**config.mk**
```make
export PLATFORM = asap7
export DESIGN_NAME = vga_wbm_arb
export DESIGN_NICKNAME = d
export VERILOG_FILES = /design/src/rtl/vga_wbm_arb_pkg.sv /design/src/rtl/vga_wbm_arb_tout.sv /design/src/rtl/vga_wbm_arb.sv
export SDC_FILE = /design/constraint.sdc
export NUM_CORES = 1
export LEC_CHECK = 0
export ABC_CLOCK_PERIOD_IN_PS = 310
export BUFFER_PORTS_ARGS = -buffer_cell BUFx2_ASAP7_75t_R
export CAP_MARGIN = 40
export CORE_MARGIN = 1
export CORE_UTILIZATION = 41
export CORNER = BC
export DETAILED_ROUTE_END_ITERATION = 7
export MAX_ROUTING_LAYER = M5
export PLACE_DENSITY = 0.87
export SYNTH_ARGS = -nofsm -noshare
export SYNTH_HDL_FRONTEND = slang
export SYNTH_SLANG_ARGS = --single-unit
export TNS_END_PERCENT = 100
```
**constraint.sdc**
```tcl
# times in ps, capacitances in fF
create_clock -name wb_clk_i -period 310 [get_ports wb_clk_i]
set_input_delay 62 -clock wb_clk_i [delete_from_list [all_inputs] [get_ports wb_clk_i]]
set_output_delay 62 -clock wb_clk_i [all_outputs]
set_load 3 [all_outputs]
```
**src/rtl/vga_wbm_arb_pkg.sv**
```systemverilog
// Shared types and constants for the VGA core's two-requester Wishbone master arbiter.
package vga_wbm_arb_pkg;

  typedef enum logic [1:0] {
    IDLE = 2'd0,
    OWN0 = 2'd1,
    OWN1 = 2'd2
  } arb_state_e;

  localparam logic REQ0 = 1'b0;
  localparam logic REQ1 = 1'b1;

  localparam int TOUT_W_DEF = 8;

endpackage

```
**src/rtl/vga_wbm_arb_tout.sv**
```systemverilog
// Bus-cycle watchdog: counts un-terminated strobe cycles and pulses expire_o on the
// (2**TOUT_W-1)th one, restarting the count. Holds while en_i is low; clr_i has priority.
module vga_wbm_arb_tout
  import vga_wbm_arb_pkg::*;
#(
  parameter int TOUT_W = TOUT_W_DEF
) (
  input  logic clk_i,
  input  logic rst_ni,
  input  logic clr_i,
  input  logic en_i,
  output logic expire_o
);

  logic [TOUT_W-1:0] cnt_q, cnt_d, cnt_inc;

  assign cnt_inc  = cnt_q + 1'b1;
  // Fires in the cycle the count would reach all-ones, so an ack in that same cycle wins.
  assign expire_o = en_i & ~clr_i & (&cnt_inc);

  always_comb begin
    cnt_d = cnt_q;
    if (clr_i || expire_o) begin
      cnt_d = '0;
    end else if (en_i) begin
      cnt_d = cnt_inc;
    end
  end

  always_ff @(posedge clk_i or negedge rst_ni) begin
    if (!rst_ni) begin
      cnt_q <= '0;
    end else begin
      cnt_q <= cnt_d;
    end
  end

endmodule

```
**src/rtl/vga_wbm_arb.sv**
```systemverilog
// Round-robin arbiter for the VGA core's shared Wishbone master bus; grants are held for a whole CYC.
// Optional VGA_WBM_ARB_URGENT_EN adds m0_urgent_i, letting a starving line fifo jump the round-robin order.
module vga_wbm_arb
  import vga_wbm_arb_pkg::*;
#(
  parameter int TOUT_W = TOUT_W_DEF
) (
  input  logic        wb_clk_i,
  input  logic        rst_nreset_i,
`ifdef VGA_WBM_ARB_URGENT_EN
  input  logic        m0_urgent_i,
`endif
  input  logic        m0_cyc_i,
  input  logic        m0_stb_i,
  input  logic        m0_cab_i,
  input  logic        m0_we_i,
  input  logic [29:0] m0_adr_i,
  input  logic [3:0]  m0_sel_i,
  output logic        m0_ack_o,
  output logic        m0_err_o,
  input  logic        m1_cyc_i,
  input  logic        m1_stb_i,
  input  logic        m1_cab_i,
  input  logic        m1_we_i,
  input  logic [29:0] m1_adr_i,
  input  logic [3:0]  m1_sel_i,
  output logic        m1_ack_o,
  output logic        m1_err_o,
  output logic        wb_cyc_o,
  output logic        wb_stb_o,
  output logic        wb_cab_o,
  output logic        wb_we_o,
  output logic [29:0] wb_adr_o,
  output logic [3:0]  wb_sel_o,
  input  logic        wb_ack_i,
  input  logic        wb_err_i,
  output logic [1:0]  gnt_o,
  output logic        tout_o
);

  arb_state_e state_q;
  logic       last_q;
  logic       urg_q;
  logic       urgent;
  logic       pick0;
  logic       timeout;
  logic       own0, own1;

`ifdef VGA_WBM_ARB_URGENT_EN
  assign urgent = m0_urgent_i & m0_cyc_i;
`else
  assign urgent = 1'b0;
`endif

  // In IDLE m0 wins when alone, when m1 was the last owner, or when flagged urgent.
  assign pick0 = m0_cyc_i & (~m1_cyc_i | (last_q == REQ1) | urgent);

  always_ff @(posedge wb_clk_i or negedge rst_nreset_i) begin
    if (!rst_nreset_i) begin
      state_q <= IDLE;
      last_q  <= REQ1;
      urg_q   <= 1'b0;
    end else begin
      case (state_q)
        IDLE: begin
          if (pick0) begin
            state_q <= OWN0;
            urg_q   <= urgent;
          end else if (m1_cyc_i) begin
            state_q <= OWN1;
          end
        end
        OWN0: begin
          if (!m0_cyc_i) begin
            // An urgent grant is off the books: m1 keeps its turn.
            if (!urg_q) last_q <= REQ0;
            urg_q   <= 1'b0;
            state_q <= m1_cyc_i ? OWN1 : IDLE;
          end
        end
        OWN1: begin
          if (!m1_cyc_i) begin
            last_q <= REQ1;
            if (m0_cyc_i) begin
              state_q <= OWN0;
              urg_q   <= urgent;
            end else begin
              state_q <= IDLE;
            end
          end
        end
        default: state_q <= IDLE;
      endcase
    end
  end

  assign own0  = (state_q == OWN0);
  assign own1  = (state_q == OWN1);
  assign gnt_o = {own1, own0};

  always_comb begin
    wb_cyc_o = 1'b0;
    wb_stb_o = 1'b0;
    wb_cab_o = 1'b0;
    wb_we_o  = 1'b0;
    wb_adr_o = '0;
    wb_sel_o = '0;
    if (own0) begin
      wb_cyc_o = m0_cyc_i;
      wb_stb_o = m0_stb_i;
      wb_cab_o = m0_cab_i;
      wb_we_o  = m0_we_i;
      wb_adr_o = m0_adr_i;
      wb_sel_o = m0_sel_i;
    end else if (own1) begin
      wb_cyc_o = m1_cyc_i;
      wb_stb_o = m1_stb_i;
      wb_cab_o = m1_cab_i;
      wb_we_o  = m1_we_i;
      wb_adr_o = m1_adr_i;
      wb_sel_o = m1_sel_i;
    end
  end

  // Every grant is preceded by a cycle with wb_cyc_o low, which restarts the watchdog.
  vga_wbm_arb_tout #(
    .TOUT_W (TOUT_W)
  ) u_tout (
    .clk_i    (wb_clk_i),
    .rst_ni   (rst_nreset_i),
    .clr_i    (~wb_cyc_o | wb_ack_i | wb_err_i),
    .en_i     (wb_stb_o),
    .expire_o (timeout)
  );

  assign tout_o   = timeout;
  assign m0_ack_o = own0 & wb_ack_i;
  assign m1_ack_o = own1 & wb_ack_i;
  assign m0_err_o = own0 & (wb_err_i | timeout);
  assign m1_err_o = own1 & (wb_err_i | timeout);

endmodule
```
[Yosys cells after proc, flatten, opt, wreduce, memory -nomap -nowiden]
Index checks and enable logic that the tools add are counted.
Word-level totals
  flip-flop bits (word level): 12
  bits of input ports: 80
  output and inout bits: 45
  logic and storage cells: 66
Operators by class
  $add $sub $neg: 1
  equality and inequality tests: 8
  muxes and demuxes: 30
  bitwise gates (word level): 14
  reduce and logical (&&, ||, !) cells: 9
Operators with widths (number)
  $mux 30: 2
  $mux 1: 16
  $mux 8: 2
  $mux 2: 5
  $ne 2x2->1 const B: 5
  $add 8x1->8 const B: 1
  $mux 4: 2
  $reduce_and 8->1: 1
  $and 1x1->1: 7
  $pmux 2 s3: 1
  $reduce_and 5->1: 1
  $or 1x1->1: 4
  $reduce_and 4->1: 1
  $reduce_bool 2->1: 2
  $ne 3x3->1 const B: 1
  $not 1->1: 3
  $pmux 1 s3: 1
  $reduce_and 3->1: 1
  $reduce_bool 3->1: 1
  $eq 2x1->1 const B: 1
  $eq 2x2->1 const B: 1
  $logic_not 2->1: 1
  $pmux 1 s2: 1
  $logic_or 1x1->1: 1

[Depth between registers and ports, before layout]
Gate-level depths: netlist of run 1.
  depth in word-level cells: 11
  depth in mapped cells: 6
  depth with buffers taken out: 6

[Cells and area by module]
Synthesis of run 1 repeated with hierarchy kept, for this count alone.
Unflattened totals
  cell total of the unflattened synthesis: 124
  area, all modules: 17.044 um^2
By module, submodules not included
  vga_wbm_arb: instances 1, cells an instance 73, area each 10.031 um^2, seq. area each 1.137 um^2
  vga_wbm_arb_tout: instances 1, cells an instance 51, area each 7.013 um^2, seq. area each 3.033 um^2

[Worst setup path after synthesis of run 1]
OpenSTA, ideal clock, no wires.
  path type: register -> output
  start: register u_tout.cnt_q[1]
  end: output port m0_err_o
  arrival time: 166.5 ps
  required time: 248.0 ps
  slack: 81.5 ps
  stages on the path, launching flop included: 6
  buffers on the path: 0
  path through: DFFASRHQNx1 -> OR4x1 -> OR5x1 -> INVx1 -> AO31x2 -> AND2x4
Between the ends
  longest elaborated chain between the ends: 5
RTL lines
  start, declared: line vga_wbm_arb_tout.sv:15  | logic [TOUT_W-1:0] cnt_q, cnt_d, cnt_inc;
  start signal, assigned: line vga_wbm_arb_tout.sv:34  | cnt_q <= cnt_d;
  $add 8x1->8: line vga_wbm_arb_tout.sv:17  | assign cnt_inc = cnt_q + 1'b1;
  $reduce_and 8->1: line vga_wbm_arb_tout.sv:19  | assign expire_o = en_i & ~clr_i & (&cnt_inc);
  $and 1x1->1: line vga_wbm_arb_tout.sv:19
  $or 1x1->1: line vga_wbm_arb.sv:139  | assign m0_err_o = own0 & (wb_err_i | timeout);
  $and 1x1->1: line vga_wbm_arb.sv:139
  end, declared: line vga_wbm_arb.sv:20  | output logic m0_err_o,
Every way passes these cells.

[Final worst setup path of run 1]
Same ends and word-level chain as after synthesis.

==> results.yml, run 1 <==
outcome:
  run_status: "complete, no violations"
cells_and_area:
  insertedDiodeCount: 0
  final_layout_size_suffix_gt1_share_pct: 64.4
  area_delta_synth_final_pct: 65.0
  nets: 331
synthesis:
  syn-cell-area_um2: 16.1
  async_flop_share_pct: 100
  postSynthRegisterBits: 11
  most_area_consuming_cells_after_synthesis: "AO22x1_ASAP7_75t_R, DFFASRHQNx1_ASAP7_75t_R, OA21x2_ASAP7_75t_R"
  combinational_family_with_the_most_area_after_synthesis: "compound AO/OA/AOI/OAI gates"
  postSynthAreaPerCell_um2: 0.132
  synth_largest_type_area_fraction_pct: 29.3
  post_synth_num_cell_types: 27
  yosys_warnings: 1
  post_synth_fa_ha_maj_area_fraction_pct: 0
  syn_inst: 122
  postSynth.topFlopCell: "DFFASRHQNx1_ASAP7_75t_R"
  share_of_the_synthesized_area_in_compound_gates_ao_oa_aoi_oai_pct: 43.0
  synth-seq-area-share_pct: 25.9
  post_synth_xor_area_fraction_pct: 3.98
  yosys.area.top_type: "AO22x1_ASAP7_75t_R"
  synthSimpleGateAreaFrac_pct: 19.1
routing:
  postRouteWirelength_um: 623
  post_drt_via_cell_ratio: 6.53
  wl_m2_um: 189
  routed-wl-m4_um: 107
  avgRoutedWirePerCell_um: 2.12
  final_antenna_net_count: 0
  dr.pass1.iters: 3
  drt_drc_violations_left: 0
  initialDrtViolationCount: 61
  route.m3.wl_um: 222
  detailed_route_via_count: 1921
run:
  max-cap-violations: 0
timing:
  totalNegativeSetupSlack_ps: 0
  final.period_utilization_pct: 91.8
  finalClockSkew_ps: 2.20
  final_hold_viol_count: 0
  final_max_slew_viol_count: 0
  maximum_operating_frequency_ghz: 3.52
  finalWorstPathRequiredPeriod_ps: 284
  max_slew.worst_pin.slew_ps: 80.4
  report.final.setup_viol: 0
  rsz_0062_raised_after_global_routing: "no"
  hold_ws_ps: 30.2
  relSlewSlack_pct: 74.9
cts:
  cts.clk_slew.worst_paths_ps: 17
  cts_tree: "done"
  number_of_levels_in_the_clock_h_tree: 1
  insertion_delay_ps: 31
  cts_buffers: 3
  cts_sink_count: 11
  cts_setup_buffers: 0
  hold_buffers: 0
  clk_path_buf_depth: 2
  clockRootBuffer: "BUFx2_ASAP7_75t_R"
  cts-resized-gates: 0
floorplan:
  initial_utilization_pct: 43.7
  core_region_um2: 36.9
  die_area_um2: 68.4
  die_height_um: 8.27
  fp-row-count: 22
  dieWidth_um: 8.27
  floorplan.io_pins: 125
power:
  p_per_cell_area_nw_per_um2: 10000
  vdd_ir_drop_max_mv: 3.42
  leakage_nw: 13.6
placed_design:
  post-dp-hpwl_um: 547
  final_weighted_congestion_in_routability_driven_placement: 0.646
  io_buffer_count: 124
setup_path:
  cp_data_required_time_ps: 248
  critical_path_class: "flip-flop to output pin"
  ff2ff_path_depth: 6
  start_kind: "flip-flop"
  crit_fanout: 5
  worstPathArrival_ps: 222
  cp-end-kind: "output pin"
grt:
  grt_overflow_total: 0
  grt_pass1_wl_um: 885
  via_count_of_the_first_global_routing_pass: 1685
  grt_start_max_net_pins: 39
  grt_use_total_pct: 14.0
worst_hold_path:
  worst_hold_path_type: "input port to asynchronous set/reset pin"
-- cell usage after synthesis, drive strengths merged (2+ instances only) --
cell type,number
INV,9
OA211,3
OA21,8
OR3,4
AND2,9
AND3,10
BUF,10
XNOR2,4
AO22,36
OR4,2
NOR2,4
OAI21,4
DFFASRHQN,11
-- cells in the final DEF, fill, tap and decap left out, types with 4 or more instances in the layout --
cell type / n
OAI21x1_ASAP7_75t_R: 4
XNOR2x2_ASAP7_75t_R: 4
AND2x2_ASAP7_75t_R: 7
INVx1_ASAP7_75t_R: 6
BUFx2_ASAP7_75t_R: 127
AND3x1_ASAP7_75t_R: 8
AO22x1_ASAP7_75t_R: 36
OA21x2_ASAP7_75t_R: 8
OR3x1_ASAP7_75t_R: 4
DFFASRHQNx1_ASAP7_75t_R: 11
TIEHIx1_ASAP7_75t_R: 11
-- registers in the layout, summed over array words and instances (netlist names) --
signal,cells
state_q,2
last_q,1
u_tout.cnt_q,8
-- layer usage --
layer / track usage (%) / vias to the layer above / share of wire, %
M2: 23.0 / 912 / 30
M3: 15.8 / 208 / 36
M1: - / 709 / -
M5: 9.54 / 0 / 17
M4: 5.77 / 92 / 17
M7: - / - / 0
M6: - / 0 / 0
-- through the flow --
step                setup WS (ps)  utilization, %  cell area [um2]  instances  power, mW
floorplan                    81.5               -             16.6        132      0.149
global placement             63.0            70.9             26.2        290      0.212
detailed placement           62.1            70.9             26.2        290      0.213
CTS                          26.3            72.1             26.6        294      0.267
global route                 19.0            72.1             26.6        294      0.275
finish                       25.6            72.1             26.6        294      0.266
-- power breakdown --
part,internal (mW),switching [mW]
clock,0.0346,0.0197
sequential,0.0371,0.00405
combinational,0.0807,0.0902
-- worst paths after layout --
| path | to | slack, ps | from |
|---|---|---|---|
| worst min-delay path | u_tout.cnt_q[0] | 30 | rst_nreset_i |
| min in group wb_clk_i | state_q[0] | 45 | m0_cyc_i |
| worst max-delay path | m0_err_o | 26 | u_tout.cnt_q[1] |
| worst min register to register | u_tout.cnt_q[6] | 54 | u_tout.cnt_q[6] |
| max in group asynchronous | last_q | 255 | rst_nreset_i |
| worst max register to register | u_tout.cnt_q[7] | 119 | state_q[1] |
-- area by class of cell --
| type | instances | area [um2] |
|---|---|---|
| tie cells | 11 | 0.481 |
| well taps | 44 | 1.28 |
| inverters | 9 | 0.525 |
| fillers | 226 | 10.3 |
| repair buffers | 124 | 9.04 |
| multi-input cells | 91 | 10.7 |
| flip-flops and latches | 11 | 4.17 |
| clock buffers | 4 | 0.452 |
-- critical path, stage by stage (launching register included) --
cell and delay, ps:
DFFASRHQNx1_ASAP7_75t_R 54, OR4x1_ASAP7_75t_R 38, OR5x1_ASAP7_75t_R 37, INVx1_ASAP7_75t_R 12, AO31x2_ASAP7_75t_R 19, AND2x4_ASAP7_75t_R 14, BUFx2_ASAP7_75t_R 16
-- kinds of logic (layout without fill, tap and decap cells) --
logic type,after synthesis,after routing
other cells,1,11
xor+xnor,4,4
simple gates,32,32
compound gates,55,55
flops,11,11
buf+inv,19,137
(Power assumes the default switching activity.)
==> inputs of run 2 (changes only) <==
ABC_AREA = 1   (was not set)
CORE_UTILIZATION = 43   (was 41)
GPL_TIMING_DRIVEN = 0   (was not set)
==> run 2 against run 1 <==
  * Critical path depth increased by 3
  * Highest routed layer unchanged
  * Critical path type unchanged
  * Worst hold slack better by 2.2 ps
  * Fmax is 0.78% lower
  * Sequential power up 37%
  * Critical endpoint unchanged
  * Routed wire length decreased by 5.0%
  * Total power increased by 82%
  * Global-route usage fell by 1.4 points
==> results.yml, run 2 <==
outcome:
  run_status: "complete, no violations"
cts:
  number_of_levels_in_the_clock_h_tree: 1
  insertion_delay_ps: 29
  cts-resized-gates: 0
  cts_buffers: 3
  clk_path_buf_depth: 2
  cts_tree: "done"
  hold_buffers: 0
  cts.clk_slew.worst_paths_ps: 15
  clockRootBuffer: "BUFx2_ASAP7_75t_R"
  cts_sink_count: 11
  cts_setup_buffers: 0
timing:
  final_hold_viol_count: 0
  maximum_operating_frequency_ghz: 3.49
  finalWorstPathRequiredPeriod_ps: 287
  setup_ws_ps: 23.3
  relSlewSlack_pct: 84.6
  finalClockSkew_ps: 1.63
  hold_ws_ps: 32.3
  rsz_0062_raised_after_global_routing: "no"
  max_slew.worst_pin.slew_ps: 49.3
  totalNegativeSetupSlack_ps: 0
  final_max_slew_viol_count: 0
  final.period_utilization_pct: 92.5
  report.final.setup_viol: 0
routing:
  postRouteWirelength_um: 592
  final_antenna_net_count: 0
  avgRoutedWirePerCell_um: 1.78
  dr.pass1.iters: 3
  detailed_route_via_count: 1942
  post_drt_via_cell_ratio: 5.85
  initialDrtViolationCount: 14
  drt_drc_violations_left: 0
synthesis:
  postSynthRegisterBits: 11
  syn_inst: 148
  yosys.cell_count.top_type: "AO22x1_ASAP7_75t_R"
  yosys.area.top_type: "AO22x1_ASAP7_75t_R"
  syn-cell-area_um2: 18.1
  postSynth.topFlopCell: "DFFASRHQNx1_ASAP7_75t_R"
  synth-seq-area-share_pct: 23.0
  most_area_consuming_cells_after_synthesis: "AO22x1_ASAP7_75t_R, DFFASRHQNx1_ASAP7_75t_R, INVx1_ASAP7_75t_R"
  post_synth_num_cell_types: 28
  postSynthAreaPerCell_um2: 0.122
  async_flop_share_pct: 100
  synth_common_cells: "AO22x1_ASAP7_75t_R, INVx1_ASAP7_75t_R, BUFx2_ASAP7_75t_R, DFFASRHQNx1_ASAP7_75t_R, NOR2x1_ASAP7_75t_R"
  synth_largest_type_area_fraction_pct: 26.1
  yosys_warnings: 1
setup_path:
  cp_data_required_time_ps: 248
  ff2ff_path_depth: 7
  cp-end-kind: "output pin"
  timing.critical_path.slowest_cell_delay_ps: 61
  crit_fanout: 6
  ff2ff_setup_slack_ps: 104
  crit-reg2reg-capture: "u_tout.cnt_q[2]"
  cp_slowest_cell: "DFFASRHQNx1_ASAP7_75t_R"
  worstPathArrival_ps: 225
  timing.critical_path.cells: "INVx2 > NAND2x2 > OAI22x1 > OAI21x1 > NOR2x2 > INVx1 > OR2x2 > AOI21x1 > BUFx2"
  critical_path_class: "flip-flop to output pin"
  start_kind: "flip-flop"
  r2r-start: "state_q[0]"
power:
  vdd_ir_drop_max_mv: 4.73
  p_per_cell_area_nw_per_um2: 16600
  total_power_mw: 0.485
  leakage_nw: 14.5
cells_and_area:
  largest_reg_flops: 8
  utilization_after_layout_pct: 73.3
  insertedDiodeCount: 0
  finalNonFillerCells: 332
  mostFrequentLayoutCell: "BUFx2_ASAP7_75t_R"
  reg.largest.list: "u_tout.cnt_q: 8 flops, state_q: 2 flops, last_q: 1 flops"
  filler_cell_count: 248
  top_register: "u_tout.cnt_q"
  final_layout_size_suffix_gt1_share_pct: 56.3
  mostFrequentLayoutCells: "BUFx2_ASAP7_75t_R, AO22x1_ASAP7_75t_R, INVx1_ASAP7_75t_R, DFFASRHQNx1_ASAP7_75t_R, TIEHIx1_ASAP7_75t_R"
  layout.cell_area.non_filler_um2: 29.2
  area_delta_synth_final_pct: 61.3
  nets: 367
floorplan:
  floorplan.io_pins: 125
  dieWidth_um: 8.49
  fp-row-count: 23
  initial_utilization_pct: 45.4
  core_region_um2: 39.9
  die_height_um: 8.49
  die_area_um2: 72.1
placed_design:
  dpl.cell_count: 328
  final_weighted_congestion_in_routability_driven_placement: 0.673
  dp_worst_setup_slack_ps: 57.3
  post-dp-hpwl_um: 519
  io_buffer_count: 124
  placedInstanceArea_um2: 28.9
worst_hold_path:
  worst_hold_path_type: "input port to asynchronous set/reset pin"
grt:
  grt_use_total_pct: 12.6
  via_count_of_the_first_global_routing_pass: 1896
  grt_overflow_total: 0
  grt_start_max_net_pins: 12
  grt_pass1_wl_um: 864
run:
  max-cap-violations: 0
## run 2: changes by cell type after synthesis, sizes merged, moves of 4 or more
cell and change:
AOI21 +4, OA21 -6, AND2 -4, NAND2 +7, NOR2 +9, AND3 -4, AO21 +7, INV +14
## run 2: layout make-up
cell class | count | area, um2 | area share (%)
plain buffers | 12 | 0.889 | 3.04
well taps | 46 | 1.34 | 4.59
tie cells | 11 | 0.481 | 1.65
multi-input cells | 101 | 12.0 | 40.9
clock buffers | 4 | 0.292 | 0.998
inverters | 23 | 1.05 | 3.59
flip-flops and latches | 11 | 4.17 | 14.3
repair buffers | 124 | 9.04 | 30.9
## run 2: worst max path at each step
stage,to,from,slack (ps)
2_1_floorplan,m0_err_o,state_q[1],77
3_3_place_gp,m0_err_o,state_q[1],58
3_5_place_dp,m0_err_o,state_q[1],57
4_1_cts,m0_err_o,state_q[1],23
5_1_grt,m1_err_o,state_q[1],14
6_report,m0_err_o,state_q[1],23
## run 2: critical path, delay by kind of cell, from the launching register on
kind / cells / cell delay [ps]
flip-flops: 1 / 61
buffers and inverters: 3 / 40
AND/OR/NAND/NOR: 3 / 46
AO/OA/AOI/OAI: 3 / 46
## run 2: where the power goes
part | switching (mW) | internal [mW]
Combinational | 0.215 | 0.180
Sequential | 0.0108 | 0.0456
Clock | 0.0173 | 0.0171
Total | 0.243 | 0.242
## run 2: cell families (layout without fill, tap and decap cells)
group / count (synthesis) / count (layout) / synth area share, %
AO/OA/AOI/OAI: 60 / 60 / 40.7
AND/OR/NAND/NOR: 37 / 37 / 21.8
buffers and inverters: 35 / 163 / 10.7
flip-flops: 11 / 11 / 23.0
XOR/XNOR: 4 / 4 / 3.54
other: 1 / 11 / 0.241
## run 2: metal layers
metal / share of wire (%) / vias up / routed length [um] / global-route usage [%]
M1: - / 782 / - / -
M2: 30 / 940 / 176 / 18.4
M3: 40 / 168 / 239 / 19.4
M4: 20 / 52 / 121 / 5.54
M5: 9.1 / 0 / 54 / 4.00
M6: 0 / 0 / 0 / -
M7: 0 / - / 0 / -
==> inputs of run 3 (changes only) <==
ABC_AREA = not set   (was 1)
CORE_UTILIZATION = 41   (was 43)
==> run 3 against run 2 <==
  * Routed wire length up 2.9%
  * Die area decreased by 5.1%
  * Sequential power decreased by 26%
  * Global-route usage increased by 1.4 points
  * Sequential share of layout area up 1.1 points
  * Final area fell by 7.0%
  * Clock power is 3% higher
  * Setup slack better by 0.39 ps
  * Cell count shrank 8.4%
  * Worst hold slack worse by 1.5 ps
  * Clock skew decreased by 0.081 ps
  * Count of clock-buffer cells in the layout stayed put
==> results.yml, run 3 (synthesis results as in run 1) <==
run:
  max-cap-violations: 0
cts:
  clockRootBuffer: "BUFx2_ASAP7_75t_R"
  insertion_delay_ps: 30
  cts_setup_buffers: 0
  hold_buffers: 0
  cts_tree: "done"
  cts.clk_slew.worst_paths_ps: 15
  cts_buffers: 3
  number_of_levels_in_the_clock_h_tree: 1
  cts_sink_count: 11
  clk_path_buf_depth: 2
  cts-resized-gates: 0
placed_design:
  post-dp-hpwl_um: 540
  io_buffer_count: 124
  dpl.cell_count: 300
  final_weighted_congestion_in_routability_driven_placement: 0.641
grt:
  via_count_of_the_first_global_routing_pass: 1765
  grt_start_max_net_pins: 12
  grt_pass1_wl_um: 889
  grt_overflow_total: 0
  grt_use_total_pct: 14.0
timing:
  maximum_operating_frequency_ghz: 3.49
  final.period_utilization_pct: 92.4
  final_hold_viol_count: 0
  totalNegativeSetupSlack_ps: 0
  finalClockSkew_ps: 1.55
  report.final.setup_viol: 0
  rsz_0062_raised_after_global_routing: "no"
  finalWorstPathRequiredPeriod_ps: 286
  max_slew.worst_pin.slew_ps: 54.3
  final_max_slew_viol_count: 0
  relSlewSlack_pct: 83.0
routing:
  drt_drc_violations_left: 0
  postRouteWirelength_um: 609
  detailed_route_via_count: 1957
  post_drt_via_cell_ratio: 6.44
  avgRoutedWirePerCell_um: 2.00
  route.m3.wl_um: 214
  final_antenna_net_count: 0
  wl_m2_um: 193
  top_layer_used: "M5"
  routed-wl-m4_um: 102
  initialDrtViolationCount: 16
  dr.pass1.iters: 4
cells_and_area:
  final_layout_size_suffix_gt1_share_pct: 65.8
  finalNonFillerCells: 304
  insertedDiodeCount: 0
  multiInputGateArea_um2: 10.7
  mostFrequentLayoutCell: "BUFx2_ASAP7_75t_R"
  top_register: "u_tout.cnt_q"
  largest_reg_flops: 8
  filler_cell_count: 218
  mostFrequentLayoutCells: "BUFx2_ASAP7_75t_R, AO22x1_ASAP7_75t_R, DFFASRHQNx1_ASAP7_75t_R, TIEHIx1_ASAP7_75t_R"
  reg.largest.list: "u_tout.cnt_q: 8 flops, state_q: 2 flops, last_q: 1 flops"
  final-seq-area_um2: 4.17
  area_delta_synth_final_pct: 68.5
  nets: 341
floorplan:
  die_height_um: 8.27
  floorplan.io_pins: 125
  dieWidth_um: 8.27
  core_region_um2: 36.9
  fp-row-count: 22
  initial_utilization_pct: 43.7
  die_area_um2: 68.4
setup_path:
  start_kind: "flip-flop"
  cp-end-kind: "output pin"
  critical_path_class: "flip-flop to output pin"
  cp_data_required_time_ps: 248
  worstPathArrival_ps: 224
  crit_fanout: 5
power:
  p_per_cell_area_nw_per_um2: 9390
  leakage_nw: 13.9
  vdd_ir_drop_max_mv: 3.13
worst_hold_path:
  worst_hold_path_type: "input port to asynchronous set/reset pin"
outcome:
  run_status: "complete, no violations"
run 3: final timing paths:
check / from / endpoint / slack (ps) / cells past startpoint
setup reg to reg: state_q[0] / u_tout.cnt_q[7] / 115 / 6
min in group wb_clk_i: m0_cyc_i / state_q[0] / 46 / 2
hold reg to reg: u_tout.cnt_q[6] / u_tout.cnt_q[6] / 55 / 2
hold / removal: rst_nreset_i / u_tout.cnt_q[0] / 31 / 1
max in group asynchronous: rst_nreset_i / last_q / 256 / 1
setup / recovery: u_tout.cnt_q[1] / m1_err_o / 24 / 6
run 3: through the flow:
stage	setup WS [ps]	hold slack, ps	util [%]	instance area, um2	total power [mW]
floorplan	81.5	36.2	-	16.6	0.149
global placement	60.1	52.2	72.9	26.9	0.220
detailed placement	59.0	54.1	72.9	26.9	0.221
CTS	23.8	31.2	73.7	27.2	0.256
global route	15.1	31.0	73.7	27.2	0.264
finish	23.7	30.8	73.7	27.2	0.255
run 3: layout make-up:
type / count / area share [%]
clock buffers: 4 / 1.07
multi-input cells: 91 / 39.2
flip-flops and latches: 11 / 15.3
plain buffers: 10 / 2.68
tie cells: 11 / 1.77
repair buffers: 124 / 33.3
well taps: 44 / 4.72
inverters: 9 / 1.93
run 3: per-layer routing:
metal / track usage [%] / up-vias
M6: - / 0
M4: 4.30 / 90
M3: 16.9 / 227
M2: 23.6 / 911
M7: - / -
M5: 8.83 / 0
M1: - / 729
run 3: where the power goes:
| part | total [mW] | internal (mW) | switching (mW) |
|---|---|---|---|
| combinational | 0.178 | 0.0867 | 0.0916 |
| clock | 0.0355 | 0.0171 | 0.0184 |
| sequential | 0.0416 | 0.0372 | 0.00439 |
| total | 0.255 | 0.141 | 0.114 |
run 3: worst max-delay path: stages, from the launching register on:
cell	delay, ps
DFFASRHQNx1_ASAP7_75t_R	55
OR4x1_ASAP7_75t_R	39
OR5x1_ASAP7_75t_R	38
INVx1_ASAP7_75t_R	12
AO31x2_ASAP7_75t_R	19
AND2x4_ASAP7_75t_R	14
BUFx2_ASAP7_75t_R	16
